## src/rtl/exec_sequencer_pkg.sv

```systemverilog
// Shared definitions for the execute/control sequencer.
// Holds the datapath and register-index widths, the instruction field
// positions, the opcode and FSM state encodings, and an opcode decode helper.
package exec_sequencer_pkg;

    localparam int DATA_W    = 8;
    localparam int REG_W     = 1;
    localparam int MUL_STEPS = 8;

    // Instruction layout: [7:5] opcode, [4] dst, [3] srcA, [2] srcB, [1:0] unused.
    localparam int OPC_MSB  = 7;
    localparam int OPC_LSB  = 5;
    localparam int DST_BIT  = 4;
    localparam int SRCA_BIT = 3;
    localparam int SRCB_BIT = 2;

    typedef enum logic [2:0] {
        OP_ADD = 3'b000,
        OP_SUB = 3'b001,
        OP_AND = 3'b010,
        OP_OR  = 3'b011,
        OP_XOR = 3'b100,
        OP_MUL = 3'b101,
        OP_SHL = 3'b110,
        OP_NOP = 3'b111
    } opcode_e;

    typedef enum logic [2:0] {
        ST_IDLE  = 3'd0,
        ST_READ  = 3'd1,
        ST_EXEC  = 3'd2,
        ST_MUL   = 3'd3,
        ST_WRITE = 3'd4
    } state_e;

    function automatic opcode_e decode_opcode(input logic [DATA_W-1:0] ins);
        return opcode_e'(ins[OPC_MSB:OPC_LSB]);
    endfunction

endpackage

```

## src/rtl/exec_sequencer_mul.sv

```systemverilog
// Iterative 8x8 shift-add multiplier.
// Ports:
//   clock, reset  - rising-edge clock, synchronous active-high reset (aborts)
//   start         - one-cycle pulse; loads a/b and clears the product
//   a, b          - multiplicand / multiplier, sampled on start
//   product       - 16-bit product, final after the edge on which done is high
//   done          - high during the last of the 8 iteration cycles
module shift_add_mul8
    import exec_sequencer_pkg::*;
(
    input  logic                  clock,
    input  logic                  reset,
    input  logic                  start,
    input  logic [DATA_W-1:0]     a,
    input  logic [DATA_W-1:0]     b,
    output logic [2*DATA_W-1:0]   product,
    output logic                  done
);

    logic [2*DATA_W-1:0] acc;
    logic [2*DATA_W-1:0] mcand;
    logic [DATA_W-1:0]   mplier;
    logic [2:0]          count;
    logic                running;

    always_ff @(posedge clock) begin
        if (reset) begin
            acc     <= '0;
            mcand   <= '0;
            mplier  <= '0;
            count   <= '0;
            running <= 1'b0;
        end else if (start) begin
            acc     <= '0;
            mcand   <= {{DATA_W{1'b0}}, a};
            mplier  <= b;
            count   <= '0;
            running <= 1'b1;
        end else if (running) begin
            if (mplier[0]) begin
                acc <= acc + mcand;
            end
            mcand  <= mcand << 1;
            mplier <= mplier >> 1;
            count  <= count + 3'd1;
            if (count == 3'(MUL_STEPS - 1)) begin
                running <= 1'b0;
            end
        end
    end

    // Flags the final iteration so the sequencer can leave MUL on the same
    // edge that completes the product, keeping MUL exactly 8 cycles long.
    assign done    = running && (count == 3'(MUL_STEPS - 1));
    assign product = acc;

endmodule

```

## src/rtl/exec_sequencer.sv

```systemverilog
// Multi-cycle execute/control stage in front of a 2-entry 8-bit register file.
// Ports:
//   clock, reset            - rising-edge clock, synchronous active-high reset
//   instr_valid/instr_ready - instruction handshake; instr is 8 bits
//   rf_read_register1/2     - operand addresses (srcA/srcB of latched instr)
//   rf_read_data1/2         - combinational register file read data
//   rf_write_enable/_register/_data - one-cycle write port
//   busy, done              - not-idle status, one-cycle completion pulse
//   zero_flag, carry_flag   - flags of the last completed non-NOP op
//   state_debug             - current FSM state
//
// Handshake: an instruction transfers on a rising edge where instr_valid and
// instr_ready are both high. instr_ready is high only in IDLE outside reset;
// the producer must hold instr stable until the transfer, and instr_valid is
// ignored at all other times.
module exec_sequencer
    import exec_sequencer_pkg::*;
(
    input  logic              clock,
    input  logic              reset,
    input  logic              instr_valid,
    output logic              instr_ready,
    input  logic [DATA_W-1:0] instr,
    output logic [REG_W-1:0]  rf_read_register1,
    output logic [REG_W-1:0]  rf_read_register2,
    input  logic [DATA_W-1:0] rf_read_data1,
    input  logic [DATA_W-1:0] rf_read_data2,
    output logic              rf_write_enable,
    output logic [REG_W-1:0]  rf_write_register,
    output logic [DATA_W-1:0] rf_write_data,
    output logic              busy,
    output logic              done,
    output logic              zero_flag,
    output logic              carry_flag,
    output state_e            state_debug
);

    state_e                state_q, state_d;
    opcode_e               op_q;
    logic [REG_W-1:0]      dst_q, srca_q, srcb_q;
    logic [DATA_W-1:0]     a_q, b_q;
    logic [DATA_W-1:0]     alu_res, alu_res_q;
    logic                  alu_carry, alu_carry_q;
    logic                  mul_start, mul_done;
    logic [2*DATA_W-1:0]   mul_product;
    logic [DATA_W-1:0]     wdata;
    logic                  wcarry;
    logic                  accept;
    logic                  unused_instr_bits;

    assign unused_instr_bits = ^instr[1:0];
    assign accept            = instr_valid && instr_ready;

    always_ff @(posedge clock) begin
        if (reset) begin
            state_q <= ST_IDLE;
        end else begin
            state_q <= state_d;
        end
    end

    always_comb begin
        state_d   = state_q;
        mul_start = 1'b0;
        case (state_q)
            ST_IDLE:  if (accept) state_d = ST_READ;
            ST_READ:  state_d = ST_EXEC;
            ST_EXEC: begin
                if (op_q == OP_MUL) begin
                    mul_start = 1'b1;
                    state_d   = ST_MUL;
                end else begin
                    state_d = ST_WRITE;
                end
            end
            ST_MUL:   if (mul_done) state_d = ST_WRITE;
            ST_WRITE: state_d = ST_IDLE;
            default:  state_d = ST_IDLE;
        endcase
    end

    // 9-bit add/subtract so bit 8 is the carry or the unsigned borrow.
    always_comb begin
        alu_res   = '0;
        alu_carry = 1'b0;
        case (op_q)
            OP_ADD: {alu_carry, alu_res} = {1'b0, a_q} + {1'b0, b_q};
            OP_SUB: {alu_carry, alu_res} = {1'b0, a_q} - {1'b0, b_q};
            OP_AND: alu_res = a_q & b_q;
            OP_OR:  alu_res = a_q | b_q;
            OP_XOR: alu_res = a_q ^ b_q;
            OP_SHL: begin
                alu_res   = {a_q[DATA_W-2:0], 1'b0};
                alu_carry = a_q[DATA_W-1];
            end
            default: ;
        endcase
    end

    always_ff @(posedge clock) begin
        if (reset) begin
            op_q        <= OP_NOP;
            dst_q       <= '0;
            srca_q      <= '0;
            srcb_q      <= '0;
            a_q         <= '0;
            b_q         <= '0;
            alu_res_q   <= '0;
            alu_carry_q <= 1'b0;
            zero_flag   <= 1'b0;
            carry_flag  <= 1'b0;
        end else begin
            if (accept) begin
                op_q   <= decode_opcode(instr);
                dst_q  <= instr[DST_BIT];
                srca_q <= instr[SRCA_BIT];
                srcb_q <= instr[SRCB_BIT];
            end
            if (state_q == ST_READ) begin
                a_q <= rf_read_data1;
                b_q <= rf_read_data2;
            end
            if (state_q == ST_EXEC) begin
                alu_res_q   <= alu_res;
                alu_carry_q <= alu_carry;
            end
            if (state_q == ST_WRITE && op_q != OP_NOP) begin
                zero_flag  <= (wdata == '0);
                carry_flag <= wcarry;
            end
        end
    end

    shift_add_mul8 u_mul (
        .clock   (clock),
        .reset   (reset),
        .start   (mul_start),
        .a       (a_q),
        .b       (b_q),
        .product (mul_product),
        .done    (mul_done)
    );

    // MUL results come straight from the multiplier's product register; all
    // other ops from the ALU result register loaded in EXEC.
    assign wdata  = (op_q == OP_MUL) ? mul_product[DATA_W-1:0] : alu_res_q;
    assign wcarry = (op_q == OP_MUL) ? (mul_product[2*DATA_W-1:DATA_W] != '0)
                                     : alu_carry_q;

    // Status and strobes are gated by reset so an aborted op never writes
    // (the register file lets write enable override its own reset).
    assign instr_ready       = (state_q == ST_IDLE) && !reset;
    assign busy              = (state_q != ST_IDLE) && !reset;
    assign done              = (state_q == ST_WRITE) && !reset;
    assign rf_write_enable   = done && (op_q != OP_NOP);
    assign rf_write_register = dst_q;
    assign rf_write_data     = wdata;
    assign rf_read_register1 = srca_q;
    assign rf_read_register2 = srcb_q;
    assign state_debug       = state_q;

endmodule
```

## config.mk

```make
export PLATFORM = ihp-sg13g2
export DESIGN_NAME = exec_sequencer
export DESIGN_NICKNAME = d
export VERILOG_FILES = /design/src/rtl/exec_sequencer_pkg.sv /design/src/rtl/exec_sequencer_mul.sv /design/src/rtl/exec_sequencer.sv
export SDC_FILE = /design/constraint.sdc
export NUM_CORES = 1
export LEC_CHECK = 0
export ABC_AREA = 1
export ABC_CLOCK_PERIOD_IN_PS = 1900
export BUFFER_PORTS_ARGS = -buffer_cell sg13g2_buf_4
export CORE_ASPECT_RATIO = 1.75
export CORE_MARGIN = 17
export CORE_UTILIZATION = 25
export DETAILED_ROUTE_END_ITERATION = 12
export PLACE_DENSITY = 0.51
export SETUP_SLACK_MARGIN = 0.1
export SYNTH_ARGS = -nofsm -noshare
export SYNTH_HDL_FRONTEND = slang
export SYNTH_SLANG_ARGS = --single-unit
```

## constraint.sdc

```tcl
create_clock -name clock -period 1.9 [get_ports clock]
set_clock_uncertainty 0.1 [all_clocks]
set_input_delay 0.19 -clock clock [delete_from_list [all_inputs] [get_ports clock]]
set_output_delay 0.19 -clock clock [all_outputs]
set_load 0.005 [all_outputs]
```

==> flow_summary.json, run 1 <==
{
  "first_global_vias": 4624,
  "drv_cap": 0,
  "wl_per_cell_um": 21.80,
  "power_mw": 5.527,
  "setup_viol": 2,
  "gp_congestion": 0.4876,
  "grt_usage": 0.05530,
  "critPathTopFamily": "buffers and inverters",
  "setup.worst_path.end_class": "flop",
  "p_leak_nw": 1482,
  "fin_crit_ps": 1981,
  "tap_cells": 0,
  "relSlewSlack": 0.8981,
  "clk_latency_ps": 300,
  "routed_wl_um": 19750,
  "postSynthAreaPerCell_um2": 13.42,
  "topRoutingLayerUsed": "Metal5",
  "fin_crit_sh": 1.043,
  "yosysWarnings": 1,
  "ys_ff_latch": 80,
  "std_cell_rows": 65,
  "layout-drive-gt1-share": 0.1424,
  "cts_buffer_depth": 2,
  "ys_seq_area_frac": 0.4431,
  "critical_path_required_ps": 1970,
  "setup_ws_ps": -81.37,
  "syn2layout_area_growth_pct": 34.54,
  "start_kind": "flop",
  "cp_common_cell": "buf_1",
  "hold_class": "primary input to flop",
  "failed_checks": "max-fanout violations, negative setup slack",
  "core_area_um2": 34790,
  "cts_tree": "built",
  "antenna_found_initial": 0,
  "grt_overflow_total": 0,
  "portBuffers": 44,
  "power_density_nw_per_um2": 464.4,
  "synth_area_um2": 8845,
  "route.detailed.drc": 0,
  "slowest_delay_ps": 180,
  "grt_max_degree": 17,
  "path_clk_slew_ps": 30,
  "synthDistinctLibCells": 28,
  "ir_drop_mv": 3.631,
  "first_pass_iters": 4,
  "tightestPinTransition_ps": 255.5,
  "metal2_length_um": 12220,
  "vias_per_cell": 5.311,
  "critical_path_buf_inv_count": 12,
  "die-area_um2": 49830,
  "drt_iter0_markers": 317,
  "rsz0062_at_grt": "true",
  "cts.htree.levels": 4,
  "pin_count": 47,
  "cts_made_buffers": 17,
  "n_antenna_cell": 0,
  "drv_fanout": 1,
  "syn-instance-count": 659,
  "crit_type": "flop to flop",
  "cp_slowest_cell": "dfrbpq_1",
  "routed-wl-metal4_um": 1152,
  "num_vias": 4812,
  "cts_root_buf": "buf_8",
  "cp_max_fo": 2,
  "grt_first_pass_wirelength_um": 31020,
  "initial_core_util": 0.2542,
  "final-hold-violation-count": 0,
  "die_x_um": 176.2,
  "fmax_ghz": 0.5047,
  "slew_violations": 0,
  "finalNetCount": 935,
  "die_h_um": 282.8,
  "wl_metal3_um": 6377,
  "arrival_ps": 2050,
  "final_core_util": 0.3421,
  "dp.final_hpwl_um": 15660,
  "ant_nets": 0,
  "cts.sinks": 80,
  "path_cells": "nand2_2 -> o21ai_1 -> nand2_2 -> nand2_2 -> nand2_2 -> nand3_1 -> buf_1 -> buf_2 -> buf_2 -> buf_2 -> buf_1 -> buf_1 -> buf_1 -> buf_2 -> buf_1 -> buf_1 -> buf_1 -> buf_2 -> nand2_2 -> xnor2_1 -> a21oi_1",
  "status": "finished, violations left"
}
[routing by layer]
metal	GRT usage	vias up
Metal4	0.003024	2
Metal5	0	-
Metal1	-	2641
Metal2	0.1642	2033
Metal3	0.06527	136
[state kept, by name, summed over array words and instances, names as in the netlist, 3 cells and up]
register and cells:
u_mul.mcand 16, u_mul.product 16, a_q 8, alu_res_q 8, b_q 8, u_mul.mplier 8
op_q 3, state_debug 3, u_mul.count 3
[cell families after synthesis]
| logic type | Yosys count | synth area share |
|---|---|---|
| flops | 80 | 0.4431 |
| mux | 4 | 0.008205 |
| buf+inv | 121 | 0.08062 |
| compound gates | 180 | 0.1947 |
| simple gates | 252 | 0.2382 |
| xor+xnor | 21 | 0.03446 |
| other cells | 1 | 0.0008205 |
[worst reg2reg max path, stage by stage (launching register included)]
cell	delay [ps]
dfrbpq_1	180
nand2_2	60
o21ai_1	160
nand2_2	70
nand2_2	50
nand2_2	50
nand3_1	70
buf_1	90
buf_2	80
buf_2	80
buf_2	70
buf_1	70
buf_1	70
buf_1	70
buf_2	80
buf_1	70
buf_1	60
buf_1	70
buf_2	80
nand2_2	50
xnor2_1	100
a21oi_1	80
[layout make-up]
type	count	area (µm²)
inverter	95	526.2
clock buffer	17	749.3
tie	80	580.6
fill	2355	22890
multi-input combinational	457	4273
sequential	80	3930
timing repair buffer	177	1842
[cells in the final DEF (no fill, tap or decap), types with 2 or more instances in the layout]
cell,synthesis,routed
nor2_2,2,4
buf_16,0,16
dfrbpq_2,0,6
mux2_1,4,3
nand2b_2,1,2
nand3_1,23,23
a221oi_1,9,9
o21ai_1,80,80
dfrbpq_1,80,74
a22oi_1,3,3
inv_1,93,92
nor2b_2,4,4
xor2_1,7,7
buf_1,26,97
nor4_1,8,8
inv_2,1,2
a21oi_1,79,74
buf_4,0,45
dlygate4sd3_1,0,23
xnor2_1,14,14
nor2_1,60,58
nand2b_1,20,19
nand4_1,2,2
a21o_1,8,8
a21oi_2,1,6
nand2_1,84,77
nor2b_1,5,5
nor3_1,20,20
buf_2,0,12
nand2_2,22,29
tiehi,1,80
[report_power, final]
group | total [mW] | internal (mW) | switching (mW)
registers | 2.62 | 2.51 | 0.112
logic | 1.09 | 0.467 | 0.619
clock network | 1.82 | 1.26 | 0.557
total | 5.53 | 4.24 | 1.29
[final timing paths]
path                           from           endpoint  slack (ps)  depth (start not counted)
setup / recovery     u_mul.mcand[0]   u_mul.product[5]         -80                         21
hold / removal          instr_valid  rf_read_register1          70                          3
setup reg to reg     u_mul.mcand[0]   u_mul.product[5]         -80                         21
hold reg to reg   rf_write_register  rf_write_register         200                          2
[what timing repair did]
item	4_1_cts	5_1_grt
setup buffers	30	19
hold buffers	22	1
setup endpoints to repair	8	56
pin swaps	7	14
gates resized for setup	3	28
hold endpoints to repair	22	2
[Yosys cell counts, drive strengths merged]
cell    count  share of area
nand2     106          0.096
tiehi       1        0.00082
nor2b       9          0.011
a22oi       3         0.0037
dfrbpq     80           0.44
buf        26          0.021
nand2b     21          0.022
a21o        8          0.011
nor4        8         0.0098
a221oi      9          0.015
xor2        7          0.011
xnor2      14          0.023
nor3       20          0.021
nor2       62          0.052
nand3      23          0.024
o21ai      80          0.082
and2        1         0.0010
a21oi      80          0.083
mux2        4         0.0082
nand4       2         0.0025
inv        95          0.059
[per-stage QoR]
| stage | cell area [µm²] | setup TNS [ps] | hold WS, ps | cells | setup slack, ps |
|---|---|---|---|---|---|
| final | 11900 | -83.87 | 68.90 | 906 | -81.37 |
| after global routing | 11900 | -678.7 | 63.02 | 906 | -161.3 |
| after CTS | 11650 | 0 | 2.426 | 886 | 42.05 |
| after detailed placement | 10320 | 0 | 192.3 | 817 | 1.707 |
| after global placement | 10320 | 0 | 187.5 | 817 | 5.839 |
| after floorplan | 9419 | 0 | 180.5 | 738 | 214.8 |
(Power assumes the default switching activity.)
==> run 2, diff against run 1 <==
Settings changed: PLACE_DENSITY 0.51 to 0.5.
==> flow_summary.json, run 2 (synthesis results as in run 1) <==
{
  "holdWs_ps": 76.72,
  "core_area_um2": 34790,
  "first_pass_iters": 4,
  "portBuffers": 44,
  "ir_drop_mv": 8.178,
  "std_cell_rows": 65,
  "arrival_ps": 2020,
  "relSlewSlack": 0.9059,
  "first_global_vias": 4595,
  "status": "finished, violations left",
  "pin_count": 47,
  "grt_usage": 0.05491,
  "drv_cap": 0,
  "cts_tree": "built",
  "dp.final_hpwl_um": 15620,
  "cts.sinks": 80,
  "critPathTopFamily": "buffers and inverters",
  "n_fill_cell": 2355,
  "wl_metal3_um": 6533,
  "cts_made_buffers": 17,
  "finalNetCount": 937,
  "setup_viol": 2,
  "postLayoutCellArea_um2": 11890,
  "cts_buffer_depth": 2,
  "placed_area_um2": 10380,
  "r2r_start": "u_mul.product[0]",
  "cts_root_buf": "buf_8",
  "tap_cells": 0,
  "grt_max_degree": 17,
  "initial_core_util": 0.2542,
  "routed-wl-metal4_um": 1177,
  "r2r_slack_ps": -50,
  "setup_ws_ps": -49.67,
  "clk_latency_ps": 300,
  "fin_crit_ps": 1950,
  "tightestPinTransition_ps": 236.0,
  "final-hold-violation-count": 0,
  "cts.htree.levels": 4,
  "syn2layout_area_growth_pct": 34.40,
  "crit_start": "u_mul.product[0]",
  "fin_crit_sh": 1.026,
  "cp_common_cell": "buf_1",
  "antenna_found_initial": 0,
  "setup.worst_path.end_class": "flop",
  "layout-drive-gt1-share": 0.1300,
  "r2r_cells": 22,
  "cp_max_fo": 2,
  "wl_per_cell_um": 21.68,
  "cp.depth": 22,
  "drt_iter0_markers": 304,
  "path_cells": "nand2_2 -> o21ai_1 -> nand2_2 -> nand2_2 -> nand2_2 -> nand3_1 -> buf_1 -> buf_1 -> buf_1 -> buf_1 -> buf_1 -> buf_1 -> buf_1 -> buf_1 -> buf_1 -> buf_1 -> buf_1 -> buf_1 -> buf_2 -> nand2_2 -> xnor2_1 -> a21oi_1",
  "routed_wl_um": 19690,
  "grt_first_pass_wirelength_um": 30740,
  "die_x_um": 176.2,
  "final_common_cell": "buf_1",
  "power_density_nw_per_um2": 462.3,
  "critical_path_buf_inv_count": 13,
  "die_h_um": 282.8,
  "drv_fanout": 1,
  "fin_tns_setup_ps": -59.40,
  "min_from": "instr_valid",
  "slew_violations": 0,
  "r2r-end": "u_mul.product[5]",
  "grt_overflow_total": 0,
  "route.detailed.drc": 0,
  "final_core_util": 0.3417,
  "power_mw": 5.495,
  "failed_checks": "max-fanout violations, negative setup slack",
  "hold_class": "primary input to flop",
  "num_vias": 4744,
  "mostFrequentLayoutCells": "110 x buf_1, 90 x inv_1, 80 x o21ai_1, 80 x tiehi, 79 x nand2_1",
  "rsz0062_at_grt": "true",
  "ant_nets": 0,
  "p_leak_nw": 1480,
  "crit_type": "flop to flop",
  "vias_per_cell": 5.225,
  "slowest_delay_ps": 190,
  "n_antenna_cell": 0,
  "topRoutingLayerUsed": "Metal4",
  "gp_congestion": 0.4834,
  "critical_path_required_ps": 1970,
  "metal2_length_um": 11980,
  "die-area_um2": 49830,
  "start_kind": "flop",
  "path_clk_slew_ps": 30,
  "crit_end": "u_mul.product[5]",
  "fmax_ghz": 0.5129,
  "cp_slowest_cell": "dfrbpq_2"
}
-- run 2: worst min-delay path, cell delays in order --
cell     delay, ps
buf_4           60
nand2_1        120
o21ai_1         70
-- run 2: repair_timing --
item,4_1_cts,5_1_grt
setup endpoints to repair,8,17
hold buffers,22,0
endpoints found under the hold margin,22,0
cloned,0,0
resized for setup,6,17
setup buffers,35,10
pin swaps,5,15
-- run 2: how the worst min path moves through the flow --
stage	end	slack (ps)	cells after the start
floorplan	rf_read_register1	180	2
global placement	rf_read_register2	190	2
detailed placement	rf_read_register1	190	2
CTS	rf_read_register1	50	3
global route	rf_read_register2	60	3
finish	rf_read_register2	80	3
-- run 2: routing by layer --
layer	GRT usage	vias to the layer above
Metal2	0.1616	1971
Metal5	0	-
Metal4	0.002223	0
Metal1	-	2654
Metal3	0.06653	119
-- run 2: where the power goes --
group	total, mW	internal, mW	switching (mW)
Sequential	2.63	2.51	0.115
Clock	1.82	1.26	0.560
Combinational	1.05	0.443	0.604
-- run 2: cell type report --
cell class                      count  area [µm²]  area share
Tie cell                           80       580.6     0.04884
Clock buffer                       17       749.3     0.06303
Timing Repair Buffer              179        1838      0.1546
Multi-Input combinational cell    457        4257      0.3581
Sequential cell                    80        3934      0.3309
Inverter                           95       529.8     0.04457
-- run 2: metrics by stage --
step / std cells / setup slack (ps)
after floorplan: 738 / 214.8
after global placement: 824 / -21.12
after detailed placement: 824 / -18.54
after CTS: 898 / 29.25
after global routing: 908 / -229.6
final: 908 / -49.67
==> run 3, diff against run 2 <==
Settings changed: CORE_ASPECT_RATIO 1.75 to not set, CORE_UTILIZATION 25 to 35, GPL_ROUTABILITY_DRIVEN set to 1, PLACE_DENSITY 0.5 to 0.62.
==> flow_summary.json, run 3 (synthesis results as in run 1) <==
{
  "cts.htree.levels": 4,
  "hold_class": "primary input to flop",
  "wl_per_cell_um": 20.25,
  "antenna_found_initial": 0,
  "critical_path_required_ps": 1990,
  "place_inst": 803,
  "ant_nets": 0,
  "rsz0062_at_grt": "true",
  "dp.final_hpwl_um": 13560,
  "metal4_usage": 0,
  "final-instance-count-excl-fill": 884,
  "tightestPinTransition_ps": 390.4,
  "grt_overflow_total": 0,
  "die_x_um": 193.0,
  "use_metal2": 0.1650,
  "layout-drive-gt1-share": 0.1369,
  "grt_usage": 0.06769,
  "final_common_cell": "inv_1",
  "relSlewSlack": 0.8443,
  "cp_common_cell": "nand2_2",
  "crit_type": "flop to flop",
  "drt_iter0_markers": 268,
  "cp_max_fo": 2,
  "r2r-end": "u_mul.product[15]",
  "slew_violations": 0,
  "path_cells": "nand2_2 -> o21ai_1 -> nand2_2 -> nand2_2 -> nand2_2 -> nand3_1 -> nand3_1 -> nand2_1 -> nand3_1 -> nand2_2 -> nand3_1 -> nand2_2 -> nand3_1 -> nand2_2 -> nand2_2 -> nand2_2 -> nand2_2 -> nand2b_1 -> nor2b_2 -> nor2b_2",
  "syn2layout_area_growth_pct": 32.27,
  "first_global_vias": 4677,
  "grt_max_degree": 17,
  "slowest_delay_ps": 190,
  "status": "finished, violations left",
  "top_usage_layer": "Metal2",
  "gp_congestion": 0.5293,
  "cts_made_buffers": 17,
  "ir_drop_mv": 7.173,
  "die-area_um2": 37240,
  "r2r_cells": 20,
  "pin_count": 47,
  "path_clk_slew_ps": 30,
  "globalRoutemetal3Util": 0.1113,
  "r2r_start": "u_mul.product[0]",
  "mostFrequentLayoutCells": "91 x inv_1, 86 x buf_1, 80 x nand2_1, 80 x o21ai_1, 80 x tiehi",
  "fin_crit_sh": 0.9641,
  "min_from": "rf_read_data1[5]",
  "cts_root_buf": "buf_8",
  "drv_cap": 0,
  "cts_tree": "built",
  "finalNetCount": 913,
  "holdPathStages": 3,
  "fmax_ghz": 0.5459,
  "final_core_util": 0.4766,
  "first_pass_iters": 4,
  "die_h_um": 193.0,
  "setup.worst_path.end_class": "flop",
  "r2r_slack_ps": 70,
  "core_area_um2": 24550,
  "cts.sinks": 80,
  "grt_first_pass_wirelength_um": 28690,
  "setup_viol": 0,
  "tap_cells": 0,
  "failed_checks": "max-fanout violations",
  "route.detailed.drc": 0,
  "arrival_ps": 1920,
  "start_kind": "flop",
  "fin_crit_ps": 1832,
  "n_antenna_cell": 0,
  "clk_latency_ps": 300,
  "final-hold-violation-count": 0,
  "min_to": "a_q[5]",
  "power_density_nw_per_um2": 466.6,
  "portBuffers": 44,
  "cts_buffer_depth": 2,
  "routed_wl_um": 17900,
  "num_vias": 4703,
  "drv_fanout": 1,
  "std_cell_rows": 41,
  "cp_slowest_cell": "dfrbpq_2",
  "p_leak_nw": 861.3,
  "initial_core_util": 0.3603,
  "vias_per_cell": 5.320
}
[run 3: where the power goes]
group	switching, mW	total [mW]	internal (mW)
Combinational	0.589	1.01	0.424
Clock	0.557	1.82	1.26
Sequential	0.115	2.63	2.51
[run 3: metrics by stage]
stage	setup slack (ps)	total power [mW]	hold WS [ps]	cell area, µm²	setup TNS (ps)
2_1_floorplan	214.8	3.222	180.5	9419	0
3_3_place_gp	68.61	3.557	187.8	10210	0
3_5_place_dp	48.21	3.565	191.7	10210	0
4_1_cts	101.3	5.430	19.24	11480	0
5_1_grt	-73.72	5.707	30.07	11700	-189.7
6_report	68.21	5.459	28.50	11700	0
[run 3: what timing repair did]
action | CTS | global route
hold buffers | 21 | 0
setup endpoints to repair | 4 | 49
setup buffers | 23 | 20
cloned | 0 | 0
gates resized for setup | 5 | 21
pin swaps | 4 | 13
endpoints found under the hold margin | 21 | 0
[run 3: how the worst max path moves through the flow]
stage                           from           endpoint  slack, ps  cells after the start
finish              u_mul.product[0]  u_mul.product[15]         70                     20
global route          u_mul.mcand[2]   u_mul.product[2]        -70                     20
CTS                           b_q[2]       alu_res_q[7]        100                     15
detailed placement    u_mul.mcand[0]  u_mul.product[15]         50                     20
global placement      u_mul.mcand[0]  u_mul.product[15]         70                     20
floorplan           u_mul.product[0]  u_mul.product[14]        210                     20
[run 3: critical path, delay by kind of cell (launching register included)]
family | cells | cell delay, ps
simple gates | 19 | 1280
compound gates | 1 | 160
flops | 1 | 190
[run 3: routing by layer]
metal	vias up	routed length, µm
Metal1	2595	-
Metal2	2015	9450
Metal3	93	7772
Metal4	0	674
Metal5	-	0
[run 3: final cells by class]
type                    count  area (µm²)
clock buffers              17       749.3
fillers                  1522       12850
inverters                  95       528.0
multi-input cells         457        4260
flip-flops and latches     80        3939
tie cells                  80       580.6
repair buffers            155        1642
